### src/rtl/line_raster.sv
// ============================================================================
//  Module      : line_raster
//  Description : Parametrised Bresenham line rasteriser. Accepts two signed
//                endpoints and a colour, then issues one framebuffer write per
//                pixel, advancing one pixel per accepted write (FB_ready
//                backpressure). Reports busy, a one-cycle finish pulse and the
//                number of pixels written for the current/last line.
//  Config      : define LINE_CLIP_EN to suppress writes for off-screen pixels
//                (they are stepped over in one cycle and not counted).
//  Ports       : clk, reset (sync, active-high), start, x0/y0/x1/y1 (signed
//                endpoints), red_in/green_in/blue_in (colour), FB_ready (in);
//                FB_WE, FB_addr, red_out/green_out/blue_out, busy, sys_finish,
//                pixel_count (out).
//  Revision    : 1.0 - initial release
// ============================================================================
`default_nettype none

module line_raster #(
  parameter int WIDTH    = 13,
  parameter int SCREEN_W = 320,
  parameter int SCREEN_H = 240,
  parameter int ADDR_W   = 17,
  parameter int COLOR_W  = 1
) (
  input  logic               clk,
  input  logic               reset,
  input  logic               start,
  input  logic [WIDTH-1:0]   x0,
  input  logic [WIDTH-1:0]   y0,
  input  logic [WIDTH-1:0]   x1,
  input  logic [WIDTH-1:0]   y1,
  input  logic [COLOR_W-1:0] red_in,
  input  logic [COLOR_W-1:0] green_in,
  input  logic [COLOR_W-1:0] blue_in,
  input  logic               FB_ready,
  output logic               FB_WE,
  output logic [ADDR_W-1:0]  FB_addr,
  output logic [COLOR_W-1:0] red_out,
  output logic [COLOR_W-1:0] green_out,
  output logic [COLOR_W-1:0] blue_out,
  output logic               busy,
  output logic               sys_finish,
  output logic [ADDR_W:0]    pixel_count
);

  // Internal coordinate / error width and the doubled-error width.
  localparam int CW = WIDTH + 2;
  localparam int EW = WIDTH + 3;

  typedef enum logic [1:0] {
    S_IDLE  = 2'd0,
    S_SETUP = 2'd1,
    S_DRAW  = 2'd2,
    S_DONE  = 2'd3
  } state_t;

  state_t state, state_next;

  // Latched endpoints
  logic signed [WIDTH-1:0] lx0, ly0, lx1, ly1;

  // Bresenham working registers
  logic signed [CW-1:0] x, y, err, dx, dy, sx, sy;

  // Sign-extended endpoints
  logic signed [CW-1:0] lx0_e, ly0_e, lx1_e, ly1_e;
  logic signed [CW-1:0] diff_x, diff_y, abs_x, abs_y;

  // Step decision
  logic signed [EW-1:0] e2, dx_e, dy_e;
  logic                 step_x, step_y;
  logic signed [CW-1:0] err_next;
  logic                 at_end;
  logic                 offscreen;
  logic                 advance;

  // Address arithmetic is done modulo 2^ADDR_W; only the low bits survive.
  logic [ADDR_W-1:0] x_w, y_w;

  assign lx0_e = {{2{lx0[WIDTH-1]}}, lx0};
  assign ly0_e = {{2{ly0[WIDTH-1]}}, ly0};
  assign lx1_e = {{2{lx1[WIDTH-1]}}, lx1};
  assign ly1_e = {{2{ly1[WIDTH-1]}}, ly1};

  assign diff_x = lx1_e - lx0_e;
  assign diff_y = ly1_e - ly0_e;
  assign abs_x  = diff_x[CW-1] ? -diff_x : diff_x;
  assign abs_y  = diff_y[CW-1] ? -diff_y : diff_y;

  assign e2     = $signed({err, 1'b0});
  assign dx_e   = $signed({dx[CW-1], dx});
  assign dy_e   = $signed({dy[CW-1], dy});
  // Both tests use the same (old) e2; the two adjustments accumulate.
  assign step_x = (e2 >= dy_e);
  assign step_y = (e2 <= dx_e);
  assign err_next = err + (step_x ? dy : '0) + (step_y ? dx : '0);

  assign at_end = (x == lx1_e) && (y == ly1_e);

`ifdef LINE_CLIP_EN
  localparam logic signed [CW-1:0] SW_C = CW'(SCREEN_W);
  localparam logic signed [CW-1:0] SH_C = CW'(SCREEN_H);
  assign offscreen = (x < 0) || (x >= SW_C) || (y < 0) || (y >= SH_C);
`else
  assign offscreen = 1'b0;
`endif

  assign x_w     = ADDR_W'(x);
  assign y_w     = ADDR_W'(y);
  assign FB_addr = ADDR_W'(y_w * ADDR_W'(SCREEN_W)) + x_w;

  // --------------------------------------------------------------------------
  // FSM state register
  // --------------------------------------------------------------------------
  always_ff @(posedge clk) begin
    if (reset) begin
      state <= S_IDLE;
    end else begin
      state <= state_next;
    end
  end

  // --------------------------------------------------------------------------
  // FSM next-state and outputs
  // --------------------------------------------------------------------------
  always_comb begin
    state_next = state;
    FB_WE      = 1'b0;
    sys_finish = 1'b0;
    advance    = 1'b0;
    busy       = (state != S_IDLE);
    case (state)
      S_IDLE: begin
        if (start) begin
          state_next = S_SETUP;
        end
      end
      S_SETUP: begin
        state_next = S_DRAW;
      end
      S_DRAW: begin
        FB_WE = ~offscreen;
        // Off-screen pixels are skipped without waiting for the framebuffer.
        advance = offscreen | FB_ready;
        if (advance && at_end) begin
          state_next = S_DONE;
        end
      end
      S_DONE: begin
        sys_finish = 1'b1;
        state_next = S_IDLE;
      end
      default: begin
        state_next = S_IDLE;
      end
    endcase
  end

  // --------------------------------------------------------------------------
  // Datapath
  // --------------------------------------------------------------------------
  always_ff @(posedge clk) begin
    if (reset) begin
      lx0         <= '0;
      ly0         <= '0;
      lx1         <= '0;
      ly1         <= '0;
      x           <= '0;
      y           <= '0;
      err         <= '0;
      dx          <= '0;
      dy          <= '0;
      sx          <= '0;
      sy          <= '0;
      red_out     <= '0;
      green_out   <= '0;
      blue_out    <= '0;
      pixel_count <= '0;
    end else begin
      case (state)
        S_IDLE: begin
          if (start) begin
            lx0         <= $signed(x0);
            ly0         <= $signed(y0);
            lx1         <= $signed(x1);
            ly1         <= $signed(y1);
            red_out     <= red_in;
            green_out   <= green_in;
            blue_out    <= blue_in;
            pixel_count <= '0;
          end
        end
        S_SETUP: begin
          dx  <= abs_x;
          dy  <= -abs_y;
          sx  <= (lx0_e < lx1_e) ? CW'(1) : -CW'(1);
          sy  <= (ly0_e < ly1_e) ? CW'(1) : -CW'(1);
          err <= abs_x - abs_y;
          x   <= lx0_e;
          y   <= ly0_e;
        end
        S_DRAW: begin
          if (advance) begin
            if (FB_WE) begin
              pixel_count <= pixel_count + 1'b1;
            end
            if (!at_end) begin
              err <= err_next;
              if (step_x) begin
                x <= x + sx;
              end
              if (step_y) begin
                y <= y + sy;
              end
            end
          end
        end
        default: begin
        end
      endcase
    end
  end

endmodule

`default_nettype wire

### config.mk
export PLATFORM = asap7
export DESIGN_NAME = line_raster
export DESIGN_NICKNAME = d
export VERILOG_FILES = /design/src/rtl/line_raster.sv
export SDC_FILE = /design/constraint.sdc
export NUM_CORES = 1
export LEC_CHECK = 0
export BUFFER_PORTS_ARGS = -buffer_cell BUFx2_ASAP7_75t_R
export CORE_MARGIN = 1
export CORE_UTILIZATION = 51
export CORNER = BC
export CTS_BUF_LIST = BUFx8_ASAP7_75t_R
export CTS_CLUSTER_SIZE = 30
export DETAILED_ROUTE_END_ITERATION = 10
export PLACE_DENSITY = 0.78
export SETUP_SLACK_MARGIN = 50.0
export SLEW_MARGIN = 40
export SYNTH_ARGS = -nofsm -noshare
export SYNTH_HDL_FRONTEND = slang
export SYNTH_SLANG_ARGS = --single-unit
### constraint.sdc
# times in ps, capacitances in fF
create_clock -name clk -period 630 [get_ports clk]
set_clock_uncertainty 5 [all_clocks]
set_input_delay 157.5 -clock clk [delete_from_list [all_inputs] [get_ports clk]]
set_output_delay 157.5 -clock clk [all_outputs]
set_load 2 [all_outputs]
### asap7_excerpts/config.mk
# Excerpt of asap7/config.mk
# A value set with ?= is a default, which the design's own settings replace.
export DONT_USE_CELLS          = *x1p*_ASAP7* *xp*_ASAP7*
export DONT_USE_CELLS          += SDF* ICG*
export PLACE_DENSITY ?= 0.60
export MIN_ROUTING_LAYER       ?= M2
export MIN_CLK_ROUTING_LAYER   ?= M4
export MAX_ROUTING_LAYER       ?= M7
### asap7_excerpts/tech.lef
# Excerpt of asap7/lef/asap7_tech_1x_201209.lef
LAYER M2
  TYPE ROUTING ;
  DIRECTION HORIZONTAL ;
  WIDTH 0.018 ;
  PITCH 0.045 0.036 ;
END M2
LAYER M3
  TYPE ROUTING ;
  DIRECTION VERTICAL ;
  PITCH 0.036 ;
  WIDTH 0.018 ;
END M3
LAYER M4
  TYPE ROUTING ;
  DIRECTION HORIZONTAL ;
  PITCH 0.048 ;
  WIDTH 0.024 ;
END M4
LAYER M5
  TYPE ROUTING ;
  DIRECTION VERTICAL ;
  PITCH 0.048 ;
  WIDTH 0.024 ;
END M5
LAYER M6
  TYPE ROUTING ;
  DIRECTION HORIZONTAL ;
  PITCH 0.064 ;
  WIDTH 0.032 ;
END M6
LAYER M7
  TYPE ROUTING ;
  DIRECTION VERTICAL ;
  PITCH 0.064 ;
  WIDTH 0.032 ;
  TYPE ROUTING ;
  DIRECTION VERTICAL ;
END M7
# Excerpt of asap7/lef/asap7sc7p5t_28_R_1x_220121a.lef
SITE asap7sc7p5t
  CLASS CORE ;
  SIZE 0.054 BY 0.270 ;
END asap7sc7p5t
### asap7_excerpts/setRC.tcl
# Excerpt of asap7/setRC.tcl
# kohm/um and fF/um, for estimates until the routed wires are extracted.
set_layer_rc -layer M2 -resistance 4.62311E-02 -capacitance 1.84542E-01
set_layer_rc -layer M3 -resistance 3.63251E-02 -capacitance 1.53955E-01
set_layer_rc -layer M4 -resistance 2.03083E-02 -capacitance 1.89434E-01
set_layer_rc -layer M5 -resistance 1.93005E-02 -capacitance 1.71593E-01
set_layer_rc -layer M6 -resistance 1.18619E-02 -capacitance 1.76146E-01
set_layer_rc -layer M7 -resistance 1.25311E-02 -capacitance 1.47030E-01
set_wire_rc -signal -resistance 3.23151E-02 -capacitance 1.73323E-01
set_wire_rc -clock -resistance 5.13971E-02 -capacitance 1.44549E-01
### asap7_excerpts/cells.lib
/* An excerpt, not the whole library; the values are those that the flow read. Cells: for some kinds
   of gate, the type with the most instances after synthesis (run 1). Some cells of the worst setup
   path after layout (run 1) are included. Some of that path's arcs have their delay table, with
   only the index points near the path's slews and loads. Of an arc's conditions, only those that
   set its delay on the path are kept. The other tables are samples, cut to their first index
   points. Units and nominal conditions, the same in each file, are given once. Everything else is
   left out. */
/* asap7/lib/NLDM/asap7sc7p5t_AO_RVT_FF_nldm_211120.lib.gz */
library (asap7sc7p5t_AO_RVT_FF_nldm_211120) {
  delay_model : table_lookup;
  capacitive_load_unit (1,ff);
  leakage_power_unit : "1pW";
  time_unit : "1ps";
  voltage_unit : "1V";
  nom_temperature : 0;
  nom_voltage : 0.77;
  operating_conditions (PVT_0P77V_0C) {
    process : 1;
    temperature : 0;
    voltage : 0.77;
  }
  cell (AO21x1_ASAP7_75t_R) {
    area : 0.08748;
    leakage_power () {
      value : 82.0151;
    }
    pin (Y) {
      direction : output;
      function : "(A1 * A2) + (B)";
    }
    pin (A1) {
      direction : input;
      capacitance : 0.620008;
      rise_capacitance : 0.620008;
      fall_capacitance : 0.611597;
    }
    pin (A2) {
      direction : input;
      capacitance : 0.634173;
      rise_capacitance : 0.634173;
      fall_capacitance : 0.634001;
    }
    pin (B) {
      direction : input;
      capacitance : 0.634463;
      rise_capacitance : 0.626818;
      fall_capacitance : 0.634463;
    }
  }
}
/* asap7/lib/NLDM/asap7sc7p5t_INVBUF_RVT_FF_nldm_220122.lib.gz */
library (asap7sc7p5t_INVBUF_RVT_FF_nldm_211120) {
  lu_table_template (delay_template_7x7_x1) {
    variable_1 : input_net_transition;
    variable_2 : total_output_net_capacitance;
  }
  cell (BUFx2_ASAP7_75t_R) {
    area : 0.0729;
    pin (Y) {
      direction : output;
      function : "A";
      timing () {
        related_pin : "A";
        timing_sense : positive_unate;
        timing_type : combinational;
        cell_fall (delay_template_7x7_x1) {
          index_1 ("5, 10");
          index_2 ("1.44, 2.88");
          values ( \
            "13.3951, 15.6055", \
            "15.033, 17.2451" \
          );
        }
      }
    }
    pin (A) {
      direction : input;
      capacitance : 0.577042;
      rise_capacitance : 0.577042;
      fall_capacitance : 0.576706;
    }
  }
  cell (INVx1_ASAP7_75t_R) {
    area : 0.04374;
    leakage_power () {
      value : 32.6162;
    }
    pin (Y) {
      direction : output;
      function : "!A";
      timing () {
        related_pin : "A";
        timing_sense : negative_unate;
        timing_type : combinational;
        cell_fall (delay_template_7x7_x1) {
          index_1 ("20, 40, 80");
          index_2 ("1.44, 2.88");
          values ( \
            "10.1602, 14.3589", \
            "13.0167, 18.6943", \
            "16.525, 24.021" \
          );
        }
      }
    }
    pin (A) {
      direction : input;
      capacitance : 0.683716;
      rise_capacitance : 0.683678;
      fall_capacitance : 0.683716;
    }
  }
}
/* asap7/lib/NLDM/asap7sc7p5t_OA_RVT_FF_nldm_211120.lib.gz */
library (asap7sc7p5t_OA_RVT_FF_nldm_211120) {
  power_lut_template (power_template_7x7_x1) {
    variable_1 : input_transition_time;
    variable_2 : total_output_net_capacitance;
  }
  cell (OA211x2_ASAP7_75t_R) {
    area : 0.11664;
    leakage_power () {
      value : 109.87;
    }
    pin (Y) {
      direction : output;
      function : "(A1 * B * C) + (A2 * B * C)";
      internal_power () {
        related_pin : "C";
        when : "(!A1 * A2 * B)";
        rise_power (power_template_7x7_x1) {
          index_1 ("5, 10, 20");
          index_2 ("1.44, 2.88");
          values ( \
            "0.241871, 0.248194", \
            "0.239628, 0.245737", \
            "0.236844, 0.242005" \
          );
        }
      }
    }
    pin (A1) {
      direction : input;
      capacitance : 0.541166;
      rise_capacitance : 0.536639;
      fall_capacitance : 0.541166;
    }
    pin (A2) {
      direction : input;
      capacitance : 0.570419;
      rise_capacitance : 0.570067;
      fall_capacitance : 0.570419;
    }
    pin (B) {
      direction : input;
      capacitance : 0.437017;
      rise_capacitance : 0.437017;
      fall_capacitance : 0.430291;
    }
    pin (C) {
      direction : input;
      capacitance : 0.447261;
      rise_capacitance : 0.447261;
      fall_capacitance : 0.439142;
    }
  }
}
/* asap7/lib/NLDM/asap7sc7p5t_SIMPLE_RVT_FF_nldm_211120.lib.gz */
library (asap7sc7p5t_SIMPLE_RVT_FF_nldm_250407) {
  lu_table_template (delay_template_7x7) {
    variable_1 : input_net_transition;
    variable_2 : total_output_net_capacitance;
  }
  cell (FAx1_ASAP7_75t_R) {
    area : 0.20412;
    pin (CON) {
      direction : output;
      function : "(!A * !B) + (!A * !CI) + (!B * !CI)";
      timing () {
        related_pin : "CI";
        timing_sense : negative_unate;
        timing_type : combinational;
        when : "(A * !B)";
        cell_fall (delay_template_7x7) {
          index_1 ("10, 20, 40, 80, 160");
          index_2 ("0.72, 1.44, 2.88, 5.76");
          values ( \
            "12.4386, 15.5025, 21.48, 33.2613", \
            "15.3452, 18.5059, 24.4997, 36.3204", \
            "19.2568, 23.4233, 30.4684, 42.4802", \
            "24.2047, 29.6151, 38.8998, 53.9053", \
            "30.1801, 37.2975, 49.3791, 69.267" \
          );
        }
      }
      timing () {
        related_pin : "CI";
        timing_sense : negative_unate;
        timing_type : combinational;
        when : "(!A * B)";
        cell_rise (delay_template_7x7) {
          index_1 ("10, 20");
          index_2 ("0.72, 1.44, 2.88, 5.76");
          values ( \
            "14.9002, 18.8075, 26.4331, 41.4159", \
            "17.9819, 21.8717, 29.5052, 44.5427" \
          );
        }
      }
    }
    pin (SN) {
      direction : output;
      function : "(A * B * !CI) + (A * !B * CI) + (!A * B * CI) + (!A * !B * !CI)";
    }
    pin (A) {
      direction : input;
      capacitance : 2.04328;
      rise_capacitance : 2.04328;
      fall_capacitance : 2.0414;
    }
    pin (B) {
      direction : input;
      capacitance : 2.24198;
      rise_capacitance : 2.23871;
      fall_capacitance : 2.24198;
    }
    pin (CI) {
      direction : input;
      capacitance : 1.65129;
      rise_capacitance : 1.64904;
      fall_capacitance : 1.65129;
    }
  }
  cell (XNOR2x2_ASAP7_75t_R) {
    area : 0.16038;
    pin (Y) {
      direction : output;
      function : "(A * B) + (!A * !B)";
      timing () {
        related_pin : "B";
        timing_sense : negative_unate;
        timing_type : combinational;
        when : "!A";
        cell_fall (delay_template_7x7) {
          index_1 ("5, 10");
          index_2 ("1.44, 2.88");
          values ( \
            "24.56, 27.1547", \
            "25.7601, 28.3497" \
          );
        }
      }
    }
    pin (A) {
      direction : input;
      capacitance : 1.08224;
      rise_capacitance : 1.07583;
      fall_capacitance : 1.08224;
    }
    pin (B) {
      direction : input;
      capacitance : 1.01434;
      rise_capacitance : 1.01434;
      fall_capacitance : 0.918217;
    }
  }
}
/* asap7/lib/NLDM/asap7sc7p5t_SEQ_RVT_FF_nldm_220123.lib */
library (asap7sc7p5t_SEQ_RVT_FF_nldm_220123) {
  lu_table_template (delay_template_7x7) {
    variable_1 : input_net_transition;
    variable_2 : total_output_net_capacitance;
  }
  power_lut_template (passive_power_template_7x1) {
    variable_1 : input_transition_time;
  }
  cell (DFFHQNx1_ASAP7_75t_R) {
    area : 0.2916;
    leakage_power () {
      value : 150.698;
    }
    pin (QN) {
      direction : output;
      function : "IQN";
      timing () {
        related_pin : "CLK";
        timing_sense : non_unate;
        timing_type : rising_edge;
        cell_fall (delay_template_7x7) {
          index_1 ("10, 20");
          index_2 ("5.76, 11.52, 23.04");
          values ( \
            "51.954, 66.7169, 93.9906", \
            "54.6668, 69.46, 96.7046" \
          );
        }
      }
    }
    pin (CLK) {
      direction : input;
      capacitance : 0.52201;
      rise_capacitance : 0.517449;
      fall_capacitance : 0.52201;
      internal_power () {
        when : "(!D * !QN)";
        fall_power (passive_power_template_7x1) {
          index_1 ("5, 10");
          values ( \
            "0.729938, 0.724046" \
          );
        }
      }
    }
    pin (D) {
      direction : input;
      capacitance : 0.62135;
      rise_capacitance : 0.62135;
      fall_capacitance : 0.619256;
    }
    ff (IQN,IQNN) {
      clocked_on : "CLK";
      next_state : "!D";
    }
  }
}
# Cells and area after synthesis (run 1), for the excerpt's cell types
# synth_cells_by_type
lib_cell	n	total_area_um2
INVx1	152	6.648
DFFHQNx1	150	43.740
AO21x1	125	10.935
OA211x2	124	14.463
XNOR2x2	114	18.283
BUFx2	94	6.853
FAx1	42	8.573
types not in the excerpt (42)	773	85.949
total	1574	195.445

# Slew, load and delay along the final worst setup path (run 1)
# Extracted parasitics: loads include the wires, and delays are computed at the effective capacitance, not at the whole load.
# layout_launch
kind	register to output
launch_clock_arrival_ps	50.5
# layout_arcs
lib_cell	arc	edge_in_out	input_wire_delay_ps	input_slew_ps	fanout	load_cap_fF	cell_delay_ps
DFFHQNx1	CLK -> QN	rise -> fall	0.0	14.6	8	9.84	63.0
FAx1	B -> CON	fall -> rise	1.8	61.0	1	1.69	35.1
FAx1	CI -> CON	rise -> fall	0.1	44.0	1	0.77	20.0
INVx1	A -> Y	fall -> rise	0.0	26.2	1	1.73	13.7
FAx1	CI -> CON	rise -> fall	0.1	17.1	1	0.76	14.6
INVx1	A -> Y	fall -> rise	0.0	22.0	1	1.76	12.9
FAx1	CI -> CON	rise -> fall	0.1	16.2	1	2.34	21.1
FAx1	B -> CON	fall -> rise	0.1	32.8	1	0.89	23.6
INVx1	A -> Y	rise -> fall	0.1	36.6	1	2.27	15.6
FAx1	B -> CON	fall -> rise	0.1	20.0	1	0.73	19.3
INVx1	A -> Y	rise -> fall	0.0	32.8	1	1.71	12.9
FAx1	CI -> CON	fall -> rise	0.1	16.2	2	1.53	21.2
INVx1	A -> Y	rise -> fall	0.1	39.5	1	1.68	13.8
FAx1	CI -> CON	fall -> rise	0.1	17.5	1	0.97	18.5
XOR2x2	A -> Y	rise -> rise	0.1	33.7	1	1.08	29.5
XNOR2x2	B -> Y	rise -> fall	0.1	8.1	1	0.71	24.0
BUFx2	A -> Y	fall -> fall	0.1	7.7	1	2.24	15.4
# layout_path_end
arrival_time_ps	428.1
t_required_ps	467.5
setup_slack_ps	39.4

==> metrics.md, run 1 <==
| Metric | Value |
|---|---|
| Hold Buf Count CTS | `0` |
| GRT Total Usage | `a little under an eighth` |
| Yosys reg bits | `150` |
| Drt initial violations | `413` |
| CTS root buf | `BUFx8` |
| Register area share after synthesis | `22.4%` |
| Area Overhead vs Synth | `7.03%` |
| Startpoint Class | `register` |
| Port Buf Inserts | `99` |
| Final setup fails | `0` |
| Core area | `380 sq um` |
| Fmax | `1690 MHz` |
| DR vias | `around 15,000` |
| Crit Path Class | `register to primary output` |
| Via count of the first global-routing pass | `13,300` |
| Pre-CTS WS | `21.8 ps` |
| Crit path capture type | `primary output` |
| Unrepaired setup endpoints after global routing | `true` |
| Tcrit/Tclk final | `93.8%` |
| Hold WS | `43.7 ps` |
| Post-Route Utilization | `55.0%` |
| Dpl cell area | `201 sq um` |
| Antenna diode count | `0` |
| Largest net degree at the start of global routing | `110` |
| Slew Limit Fails | `0` |
| Pwr Density | `10,600 nW/um^2` |
| Adder-Cell Fraction of Synth Area | `~6.5%` |
| Hold/Removal Path Class | `register to register` |
| Main combinational cell family by area after synthesis | `compound AO/OA/AOI/OAI gates` |
| Total die area | `466 sq um` |
| Share of cells above drive strength 1 | `roughly 46%` |
| Worst EP arrival | `428 ps` |
| Final nets | `about 1,700` |
| GPL Wtd Cong | `0.613` |
| Max Fanout on Critical Path | `8` |
| Warnings from Yosys | `1` |
| Post-synthesis compound-gate area fraction | `around a quarter` |
| Top Ports | `100` |
| GRT overflow | `0` |
| Routed WL per cell | `2.54 um` |
| Cells after Synth | `1,574` |
| Initial core utilization | `51.4%` |
| P_leak | `approximately 0.15 uW` |
| Synth unique cells | `49` |
| Worst path required time | `around 470 ps` |
| Slack of the critical path | `approximately 40 ps` |
| Post-synthesis instance area | `195 sq um` |
| Design area | `~210 sq um` |
| Async set-reset flop share out of synthesis | `0%` |
| Max-cap viol count | `0` |
| Xor and xnor area share after synthesis | `15.1%` |
| Synth Flop Type | `DFFHQNx1` |
| Routed WL | `around 4.6 mm` |
| Slew HR | `between 50% and 60%` |
| First-pass GRT wire length | `roughly 7.0 mm` |
| CTS tree | `built` |
| Site Rows | `72` |
| Syn Area/Cell | `0.124 sq um` |
| Slew @ Worst Pin | `145 ps` |
| H-tree depth | `4` |
| Horiz. Die Dim | `21.6 um` |
| Skew-Pair Late Insertion Delay | `52 ps` |
| Clk sinks | `150` |
| Number of buffers created by CTS | `17` |
| Syn nets | `1,675` |
| HPWL Detailed | `3.51 mm` |
| Final Hold Viols | `0` |
| Period minus WS final | `591 ps` |
| Outcome | `complete, no violations` |
| CTS Buffer Depth | `2` |
| DRT antenna net count | `0` |
| Routed vias/inst | `8.30` |
| Clk slew on worst S/H paths | `17 ps` |
| # DRC | `0` |
| Worst vdd ir | `between 0.003 and 0.004 V` |
| Router iterations before antenna repair | `4` |
| Total negative slack | `0 ps` |
| Area share of and/or/nand/nor cells after synthesis | `a little over a fifth` |
| Die height | `21.6 um` |
==> worst paths after layout <==
path / cells past startpoint / start / end / slack (ps)
hold / removal: 1 / x[1]$_SDFFE_PP0P_ / x[1]$_SDFFE_PP0P_ / 44
setup reg to reg: 22 / dx[9]$_SDFFE_PP0P_ / err[13]$_SDFFE_PP0P_ / 50
setup / recovery: 16 / x[7]$_SDFFE_PP0P_ / FB_addr[15] / 39
hold reg to reg: 1 / x[1]$_SDFFE_PP0P_ / x[1]$_SDFFE_PP0P_ / 44
==> layout make-up <==
class,instances,area (sq um)
Tap cell,144,4.20
Inverter,157,7.00
Sequential cell,150,43.8
Timing Repair Buffer,157,12.6
Fill cell,1909,171
Multi-Input combinational cell,1162,137
Clock inverter,13,1.40
Clock buffer,19,3.32
Tie cell,1,0.0437
==> placed cells by master (no fill, tap or decap), types with 22 or more instances in the layout <==
cell / count
OR2x2: 63
NOR2x1: 36
XNOR2x2: 114
DFFHQNx1: 143
AND4x1: 26
OR4x1: 35
AND3x1: 39
AO22x1: 22
OR3x1: 77
BUFx3: 56
OA211x2: 124
NAND2x1: 103
MAJx2: 31
FAx1: 42
INVx1: 149
BUFx2: 98
XOR2x2: 68
OA21x2: 58
AO21x1: 122
AND2x2: 66
==> power breakdown <==
group	switching [uW]	internal [uW]
clock network	160	150
logic	633	783
registers	68.8	416
==> worst max-delay path, stage by stage, from the launching register on <==
cell	delay, ps
DFFHQNx1	63
FAx1	35
FAx1	20
INVx1	14
FAx1	15
INVx1	13
FAx1	21
FAx1	24
INVx1	16
FAx1	19
INVx1	13
FAx1	21
INVx1	14
FAx1	19
XOR2x2	30
XNOR2x2	24
BUFx2	15
==> cell usage after synthesis, types with 4 or more instances <==
library cell	instances	area, sq um
OAI21x1	16	1.87
NOR2x1	36	3.15
BUFx3	5	0.437
INVx2	4	0.233
DFFHQNx1	150	43.7
BUFx6f	5	0.729
MAJx2	31	4.07
NAND3x1	5	0.802
AND2x2	66	5.77
AND3x1	39	3.41
OA21x2	58	5.92
AO21x1	125	10.9
AOI221x1	6	1.22
OR2x2	63	5.51
BUFx2	94	6.85
AO222x2	4	0.700
AOI211x1	20	3.50
NAND2x1	103	9.01
AO221x1	16	2.33
XOR2x2	68	10.9
FAx1	42	8.57
AO22x1	23	3.02
AOI21x1	17	1.98
OR4x1	35	3.57
AO31x2	11	2.57
OR3x1	77	6.74
OR5x1	7	0.816
OA31x2	5	1.09
INVx1	152	6.65
AO211x2	4	0.933
AND4x1	26	2.65
OA211x2	124	14.5
XNOR2x2	114	18.3
==> routing by layer <==
metal  GRT usage (%)  routed length (um)
M7                 0                   0
M6                 0                   0
M5              2.91                 132
M4              2.47                 456
M3              25.2                2350
M2              26.7                1650
==> sequential cells by signal, summed over array words and instances, names as in the netlist <==
signal       flops
lx1             13
ly1             13
blue_out         1
green_out        1
red_out          1
dy              14
sy               1
state            2
dx              13
pixel_count     18
err             15
y               15
sx               2
ly0             13
lx0             13
x               15
==> cell families (layout without fill, tap and decap cells) <==
logic type | Yosys count | count (layout)
buffers and inverters | 261 | 346
adders and majority gates | 73 | 73
DFF | 150 | 150
AOI/OAI and AO/OA | 437 | 437
other | 1 | 1
xor gates and xnor gates | 184 | 184
and+or+nand+nor | 468 | 468
==> repair_timing <==
action | in CTS | in global routing
endpoints found under the setup margin | 10 | 7
setup buffers | 30 | 9
gates cloned | 0 | 0
pin swaps | 22 | 20
resized for setup | 11 | 1
==> per-stage QoR <==
step	std cells	power, uW
final	1803	2210
after floorplan	1574	1720
after global placement	1731	1840
after global routing	1803	2270
after detailed placement	1731	1850
after CTS	1793	2180
No activity file was read; power rests on OpenSTA's default activity.
==> inputs of run 2 (changes only) <==
--- a/config.mk
+++ b/config.mk
@@ -12,7 +12,8 @@
 export CTS_BUF_LIST = BUFx8_ASAP7_75t_R
 export CTS_CLUSTER_SIZE = 30
 export DETAILED_ROUTE_END_ITERATION = 10
-export PLACE_DENSITY = 0.78
+export PLACE_DENSITY = 0.75
+export REMOVE_ABC_BUFFERS = 1
 export SETUP_SLACK_MARGIN = 50.0
 export SLEW_MARGIN = 40
 export SYNTH_ARGS = -nofsm -noshare
==> constraint.sdc (replaced) <==
# times in ps, capacitances in fF
create_clock -name clk -period 757 [get_ports clk]
set_clock_uncertainty 5 [all_clocks]
set_input_delay 189.25 -clock clk [delete_from_list [all_inputs] [get_ports clk]]
set_output_delay 189.25 -clock clk [all_outputs]
set_load 2 [all_outputs]
==> metrics.md, run 2 (synthesis gave the netlist of run 1 again) <==
| Metric | Value |
|---|---|
| HPWL Detailed | `3.26 mm (was 3.51 mm)` |
| Area Overhead vs Synth | `4.80% (was 7.03%)` |
| Port Buf Inserts | `99 (unchanged)` |
| Most flops, register | `pixel_count (unchanged)` |
| # Post-CTS Setup Buffers | `0 (was 30)` |
| CP dominant cell by count | `FAx1 (unchanged)` |
| Total die area | `466 sq um (unchanged)` |
| CTS tree | `built (unchanged)` |
| First-pass GRT wire length | `6.80 mm (was 6.97 mm)` |
| Core area | `380 sq um (unchanged)` |
| Crit path capture type | `primary output (unchanged)` |
| Slack of the critical path | `101 ps (was 39.4 ps)` |
| Initial core utilization | `51.4% (unchanged)` |
| Tcrit/Tclk final | `86.7%` |
| Worst EP arrival | `462 ps (was 428 ps)` |
| Unrepaired setup endpoints after global routing | `false (was true)` |
| Site Rows | `72 (unchanged)` |
| Hold Buf Count CTS | `0 (unchanged)` |
| Design Power | `1770 uW (was 2210 uW)` |
| Max incr delay on CP | `63 ps (about the same)` |
| Share of cells above drive strength 1 | `43.6% (was 46.1%)` |
| Fillcell total | `1,866 (was 1,909)` |
| Worst path required time | `563 ps (was 468 ps)` |
| Routed vias/inst | `8.28 (was 8.30)` |
| Slew HR | `49.8% (was 54.8%)` |
| Fmax | `1520 MHz` |
| Max-cap viol count | `0 (unchanged)` |
| Via count of the first global-routing pass | `13,100 (was 13,300)` |
| Largest net degree at the start of global routing | `68 (was 110)` |
| CTS Buffer Depth | `2 (unchanged)` |
| Skew-Pair Late Insertion Delay | `52 ps (about the same)` |
| Area of the multi-input gates | `137 sq um (about the same)` |
| Router iterations before antenna repair | `4 (unchanged)` |
| Most frequent cells in the layout | `152 x INVx1, 150 x DFFHQNx1, 125 x AO21x1 (was 149 x INVx1, 143 x DFFHQNx1, 124 x OA211x2)` |
| GRT overflow | `0 (unchanged)` |
| Routed WL per cell | `2.49 um (was 2.54 um)` |
| Die height | `21.6 um (unchanged)` |
| Drt initial violations | `412 (was 413)` |
| CTS root buf | `BUFx8 (unchanged)` |
| FF-to-FF End | `err[13]$_SDFFE_PP0P_ (unchanged)` |
| GRT Total Usage | `11.4% (was 11.8%)` |
| Outcome | `complete, no violations (unchanged)` |
| Hold/Removal Path Class | `register to register (unchanged)` |
| Most common library cell in the layout ignoring fill and taps | `INVx1 (unchanged)` |
| GPL Wtd Cong | `0.584 (was 0.613)` |
| DR vias | `14,500 (was 15,000)` |
| Slew Limit Fails | `0 (unchanged)` |
| Crit Path Class | `register to primary output (unchanged)` |
| Total negative slack | `0 ps (unchanged)` |
| Max reg flops | `18 (unchanged)` |
| Pre-CTS WS | `126 ps (was 21.8 ps)` |
| # DRC | `0 (unchanged)` |
| Final nets | `1,699 (was 1,747)` |
| Worst vdd ir | `0.00329 V (was 0.00400 V)` |
| Horiz. Die Dim | `21.6 um (unchanged)` |
| Max Fanout on Critical Path | `6 (was 8)` |
| Critical R2R Launch | `err[7]$_SDFFE_PP0P_ (was dx[9]$_SDFFE_PP0P_)` |
| DRT antenna net count | `0 (unchanged)` |
| Critical Path End | `FB_addr[15] (unchanged)` |
| Worst-path cell chain | `XNOR2x2 > OR3x1 > INVx1 > FAx1 > INVx1 > FAx1 > FAx1 > INVx1 > FAx1 > INVx1 > FAx1 > INVx1 > FAx1 > XOR2x2 > XNOR2x2 > BUFx2 (was FAx1 > FAx1 > INVx1 > FAx1 > INVx1 > FAx1 > FAx1 > INVx1 > FAx1 > INVx1 > FAx1 > INVx1 > FAx1 > XOR2x2 > XNOR2x2 > BUFx2)` |
| Final setup fails | `0 (unchanged)` |
| Period minus WS final | `656 ps` |
| Register area | `43.7 sq um (was 43.8 sq um)` |
| Post-Route Utilization | `53.9% (was 55.0%)` |
| P_leak | `0.140 uW (was 0.145 uW)` |
| Pwr Density | `8670 nW/um^2 (was 10,600 nW/um^2)` |
| Slew @ Worst Pin | `161 ps (was 145 ps)` |
| CP max-delay cell | `DFFHQNx1 (unchanged)` |
| R2R Setup Slk | `119 ps (was 50 ps)` |
| Clk slew on worst S/H paths | `17 ps (about the same)` |
| Hold WS | `43.6 ps (was 43.7 ps)` |
| H-tree depth | `4 (unchanged)` |
| Post-CTS Resized | `0 (was 11)` |
| Top Ports | `100 (unchanged)` |
| Startpoint Class | `register (unchanged)` |
| Final Hold Viols | `0 (unchanged)` |
| Routed WL | `4.38 mm (was 4.58 mm)` |
| Number of buffers created by CTS | `17 (unchanged)` |
| CP startpoint | `y[1]$_SDFFE_PP0P_ (was x[7]$_SDFFE_PP0P_)` |
| Antenna diode count | `0 (unchanged)` |
| R2R cell count | `22 (unchanged)` |
| Clk sinks | `150 (unchanged)` |
==> run 2: final cells by class <==
class / count / area share [%]
clock inverters: 14 / 0.804
tie cells: 1 / 0.0214
well taps: 144 / 2.05
clock buffers: 18 / 1.54
inverters: 157 / 3.40
multi-input cells: 1162 / 66.7
repair buffers: 109 / 4.09
flip-flops and latches: 150 / 21.4
==> run 2: per-stage QoR <==
stage          cells  cell area [sq um]
6_report        1755                205
5_1_grt         1755                205
4_1_cts         1753                204
3_5_place_dp    1721                200
3_3_place_gp    1721                200
2_1_floorplan   1470                187
==> run 2: how the worst min path moves through the flow <==
stage | startpoint | endpoint | slack (ps) | depth (start not counted)
floorplan | x[1]$_SDFFE_PP0P_ | x[1]$_SDFFE_PP0P_ | 40 | 1
global placement | x[1]$_SDFFE_PP0P_ | x[1]$_SDFFE_PP0P_ | 42 | 1
detailed placement | x[1]$_SDFFE_PP0P_ | x[1]$_SDFFE_PP0P_ | 43 | 1
CTS | x[1]$_SDFFE_PP0P_ | x[1]$_SDFFE_PP0P_ | 43 | 1
global route | x[1]$_SDFFE_PP0P_ | x[1]$_SDFFE_PP0P_ | 46 | 1
finish | x[1]$_SDFFE_PP0P_ | x[1]$_SDFFE_PP0P_ | 44 | 1
==> run 2: worst max-delay path, delay by kind of cell (launching register included) <==
family	cells	cell delay, ps
xor+xnor	3	88
buf+inv	6	81
fa+ha+maj	6	155
flops	1	63
simple gates	1	21
==> run 2: layer usage <==
metal  global-route usage [%]  wire (um)
M7                          0          0
M6                          0          0
M5                       1.66         68
M4                       2.36        427
M3                       24.0       2230
M2                       27.0       1650
==> run 2: where the power goes <==
group          switching [uW]  internal (uW)
logic                     501            613
clock network             133            119
registers                62.6            346
==> inputs of run 3 (changes only) <==
--- a/config.mk
+++ b/config.mk
@@ -7,12 +7,12 @@
 export LEC_CHECK = 0
 export BUFFER_PORTS_ARGS = -buffer_cell BUFx2_ASAP7_75t_R
 export CORE_MARGIN = 1
-export CORE_UTILIZATION = 51
+export CORE_UTILIZATION = 24
 export CORNER = BC
 export CTS_BUF_LIST = BUFx8_ASAP7_75t_R
-export CTS_CLUSTER_SIZE = 30
+export CTS_CLUSTER_SIZE = 40
 export DETAILED_ROUTE_END_ITERATION = 10
-export PLACE_DENSITY = 0.75
+export PLACE_DENSITY = 0.45
 export REMOVE_ABC_BUFFERS = 1
 export SETUP_SLACK_MARGIN = 50.0
 export SLEW_MARGIN = 40
==> constraint.sdc (replaced) <==
# times in ps, capacitances in fF
create_clock -name clk -period 757 [get_ports clk]
set_clock_uncertainty 5 [all_clocks]
set_input_delay 189.25 -clock clk [delete_from_list [all_inputs] [get_ports clk]]
set_output_delay 189.25 -clock clk [all_outputs]
set_load 1 [all_outputs]
==> metrics.md, run 3 (synthesis gave the netlist of run 1 again) <==
| Metric | Value |
|---|---|
| GR peak layer | `M2 (unchanged)` |
| Startpoint Class | `register (unchanged)` |
| Max Fanout on Critical Path | `6 (unchanged)` |
| Final nets | `1,699 (unchanged)` |
| Most flops, register | `pixel_count (unchanged)` |
| GRT Total Usage | `6.90% (was 11.4%)` |
| DR vias | `14,400 (was 14,500)` |
| Initial core utilization | `24.2% (was 51.4%)` |
| Total negative slack | `0 ps (unchanged)` |
| Crit path capture type | `primary output (unchanged)` |
| Routed WL per cell | `2.86 um (was 2.49 um)` |
| CTS Buffer Depth | `2 (unchanged)` |
| Horiz. Die Dim | `30.5 um (was 21.6 um)` |
| Outcome | `complete, no violations (unchanged)` |
| Clk sinks | `150 (unchanged)` |
| Unrepaired setup endpoints after global routing | `false (unchanged)` |
| R2R cell count | `22 (unchanged)` |
| M4 usage | `1.42% (was 2.36%)` |
| Die height | `30.5 um (was 21.6 um)` |
| Flop pwr share | `23.0% (about the same)` |
| Pint | `1080 uW (about the same)` |
| Skew-Pair Late Insertion Delay | `54 ps (was 52 ps)` |
| HPWL Detailed | `4.01 mm (was 3.26 mm)` |
| Worst vdd ir | `0.00200 V (was 0.00329 V)` |
| Hold/Removal Path Class | `register to register (unchanged)` |
| Port Buf Inserts | `99 (unchanged)` |
| Antenna diode count | `0 (unchanged)` |
| Crit Path Class | `register to primary output (unchanged)` |
| Share of cells above drive strength 1 | `43.4% (was 43.6%)` |
| Sw Share | `39.3% (was 39.2%)` |
| Slew Limit Fails | `0 (unchanged)` |
| # DRC | `0 (unchanged)` |
| Most common library cell in the layout ignoring fill and taps | `INVx1 (unchanged)` |
| Final std cells w/o fill | `1,873 (was 1,755)` |
| Final setup fails | `0 (unchanged)` |
| Total die area | `932 sq um (was 466 sq um)` |
| Max reg flops | `18 (unchanged)` |
| R2R Setup Slk | `115 ps (was 119 ps)` |
| Final Hold Viols | `0 (unchanged)` |
| Routed vias/inst | `7.69 (was 8.28)` |
| Fmax | `1530 MHz (was 1520 MHz)` |
| Worst EP arrival | `460 ps (was 462 ps)` |
| Placed cell count | `1,842 (was 1,721)` |
| Pwr Density | `8590 nW/um^2 (was 8670 nW/um^2)` |
| GPL Wtd Cong | `0.570 (was 0.584)` |
| Router iterations before antenna repair | `4 (unchanged)` |
| Site Rows | `105 (was 72)` |
| Hold Buf Count CTS | `0 (unchanged)` |
| Tcrit/Tclk final | `86.4% (was 86.7%)` |
| DRT antenna net count | `0 (unchanged)` |
| Worst hold path depth | `2 (was 1)` |
| GRT overflow | `0 (unchanged)` |
| Period minus WS final | `654 ps (was 656 ps)` |
| Largest net degree at the start of global routing | `49 (was 68)` |
| Drt initial violations | `349 (was 412)` |
| First-pass GRT wire length | `7.83 mm (was 6.80 mm)` |
| Clk slew on worst S/H paths | `14 ps (was 17 ps)` |
| Post-CTS Resized | `0 (unchanged)` |
| Slew @ Worst Pin | `165 ps (was 161 ps)` |
| Design Power | `1780 uW (was 1770 uW)` |
| H-tree depth | `4 (unchanged)` |
| Top Ports | `100 (unchanged)` |
| M2 track demand over resource | `16.9% (was 27.0%)` |
| Sw Pwr | `702 uW (was 697 uW)` |
| Max-cap viol count | `0 (unchanged)` |
| Worst path required time | `563 ps (about the same)` |
| CTS tree | `built (unchanged)` |
| Logic gate share of total power | `62.8% (about the same)` |
| Core area | `807 sq um (was 380 sq um)` |
| # Post-CTS Setup Buffers | `0 (unchanged)` |
| Number of buffers created by CTS | `17 (unchanged)` |
| M3 usage | `13.7% (was 24.0%)` |
| Area Overhead vs Synth | `6.31% (was 4.80%)` |
| Most frequent cells in the layout | `154 x INVx1, 150 x DFFHQNx1, 125 x AO21x1 (was 152 x INVx1, 150 x DFFHQNx1, 125 x AO21x1)` |
| Slew HR | `48.5% (was 49.8%)` |
| Routed WL | `5.35 mm (was 4.38 mm)` |
| P_leak | `0.140 uW (about the same)` |
| Via count of the first global-routing pass | `13,100 (about the same)` |
| CTS root buf | `BUFx8 (unchanged)` |
| Clock Power Share | `14.2% (about the same)` |
-- run 3: critical path, stage by stage (launching register included) --
cell and delay, ps:
DFFHQNx1 63, XNOR2x2 34, OR3x1 21, INVx1 13, FAx1 15, INVx1 13
FAx1 49, FAx1 27, INVx1 13, FAx1 17, INVx1 13, FAx1 25
INVx1 15, FAx1 19, XOR2x2 30, XNOR2x2 24, BUFx2 14
-- run 3: power groups by stage --
stage               Sequential, uW  Combinational [uW]  Clock [uW]
floorplan                      407                 994           0
global route                   414                1170         268
CTS                            410                1120         258
detailed placement             420                1120           0
global placement               420                1120           0
finish                         410                1120         254
-- run 3: worst paths after layout --
check                                                  start                           end
worst min-delay path            pixel_count[12]$_SDFFE_PP0P_  pixel_count[12]$_SDFFE_PP0P_
worst min register to register  pixel_count[12]$_SDFFE_PP0P_  pixel_count[12]$_SDFFE_PP0P_
worst max register to register           err[7]$_SDFFE_PP0P_          err[13]$_SDFFE_PP0P_
worst max-delay path                       y[1]$_SDFFE_PP0P_                   FB_addr[15]
-- run 3: cell type report --
type                       count  area [sq um]
inverter                     157          6.97
timing repair buffer         109          8.15
sequential                   150          43.7
multi-input combinational   1162           137
clock inverter                12          1.20
clock buffer                  19          3.32
tap                          263          7.67
tie                            1        0.0437
fill                        3662           599
-- run 3: metrics by stage --
stage / hold WS [ps] / instance area [sq um] / utilization, % / setup slack, ps
2_1_floorplan: 39.8 / 187 / - / 131
3_3_place_gp: 43.0 / 203 / 25.2 / 126
3_5_place_dp: 44.0 / 203 / 25.2 / 116
4_1_cts: 44.4 / 208 / 25.8 / 96.6
5_1_grt: 46.4 / 208 / 25.8 / 82.7
6_report: 44.3 / 208 / 25.8 / 103
-- run 3: metal layers --
metal	wire length [um]	share of wire (%)	vias up
M1	-	-	5436
M2	2410	45	8287
M3	2560	48	591
M4	271	5.1	89
M5	106	2.0	0
M6	0	0	0
M7	0	0	-
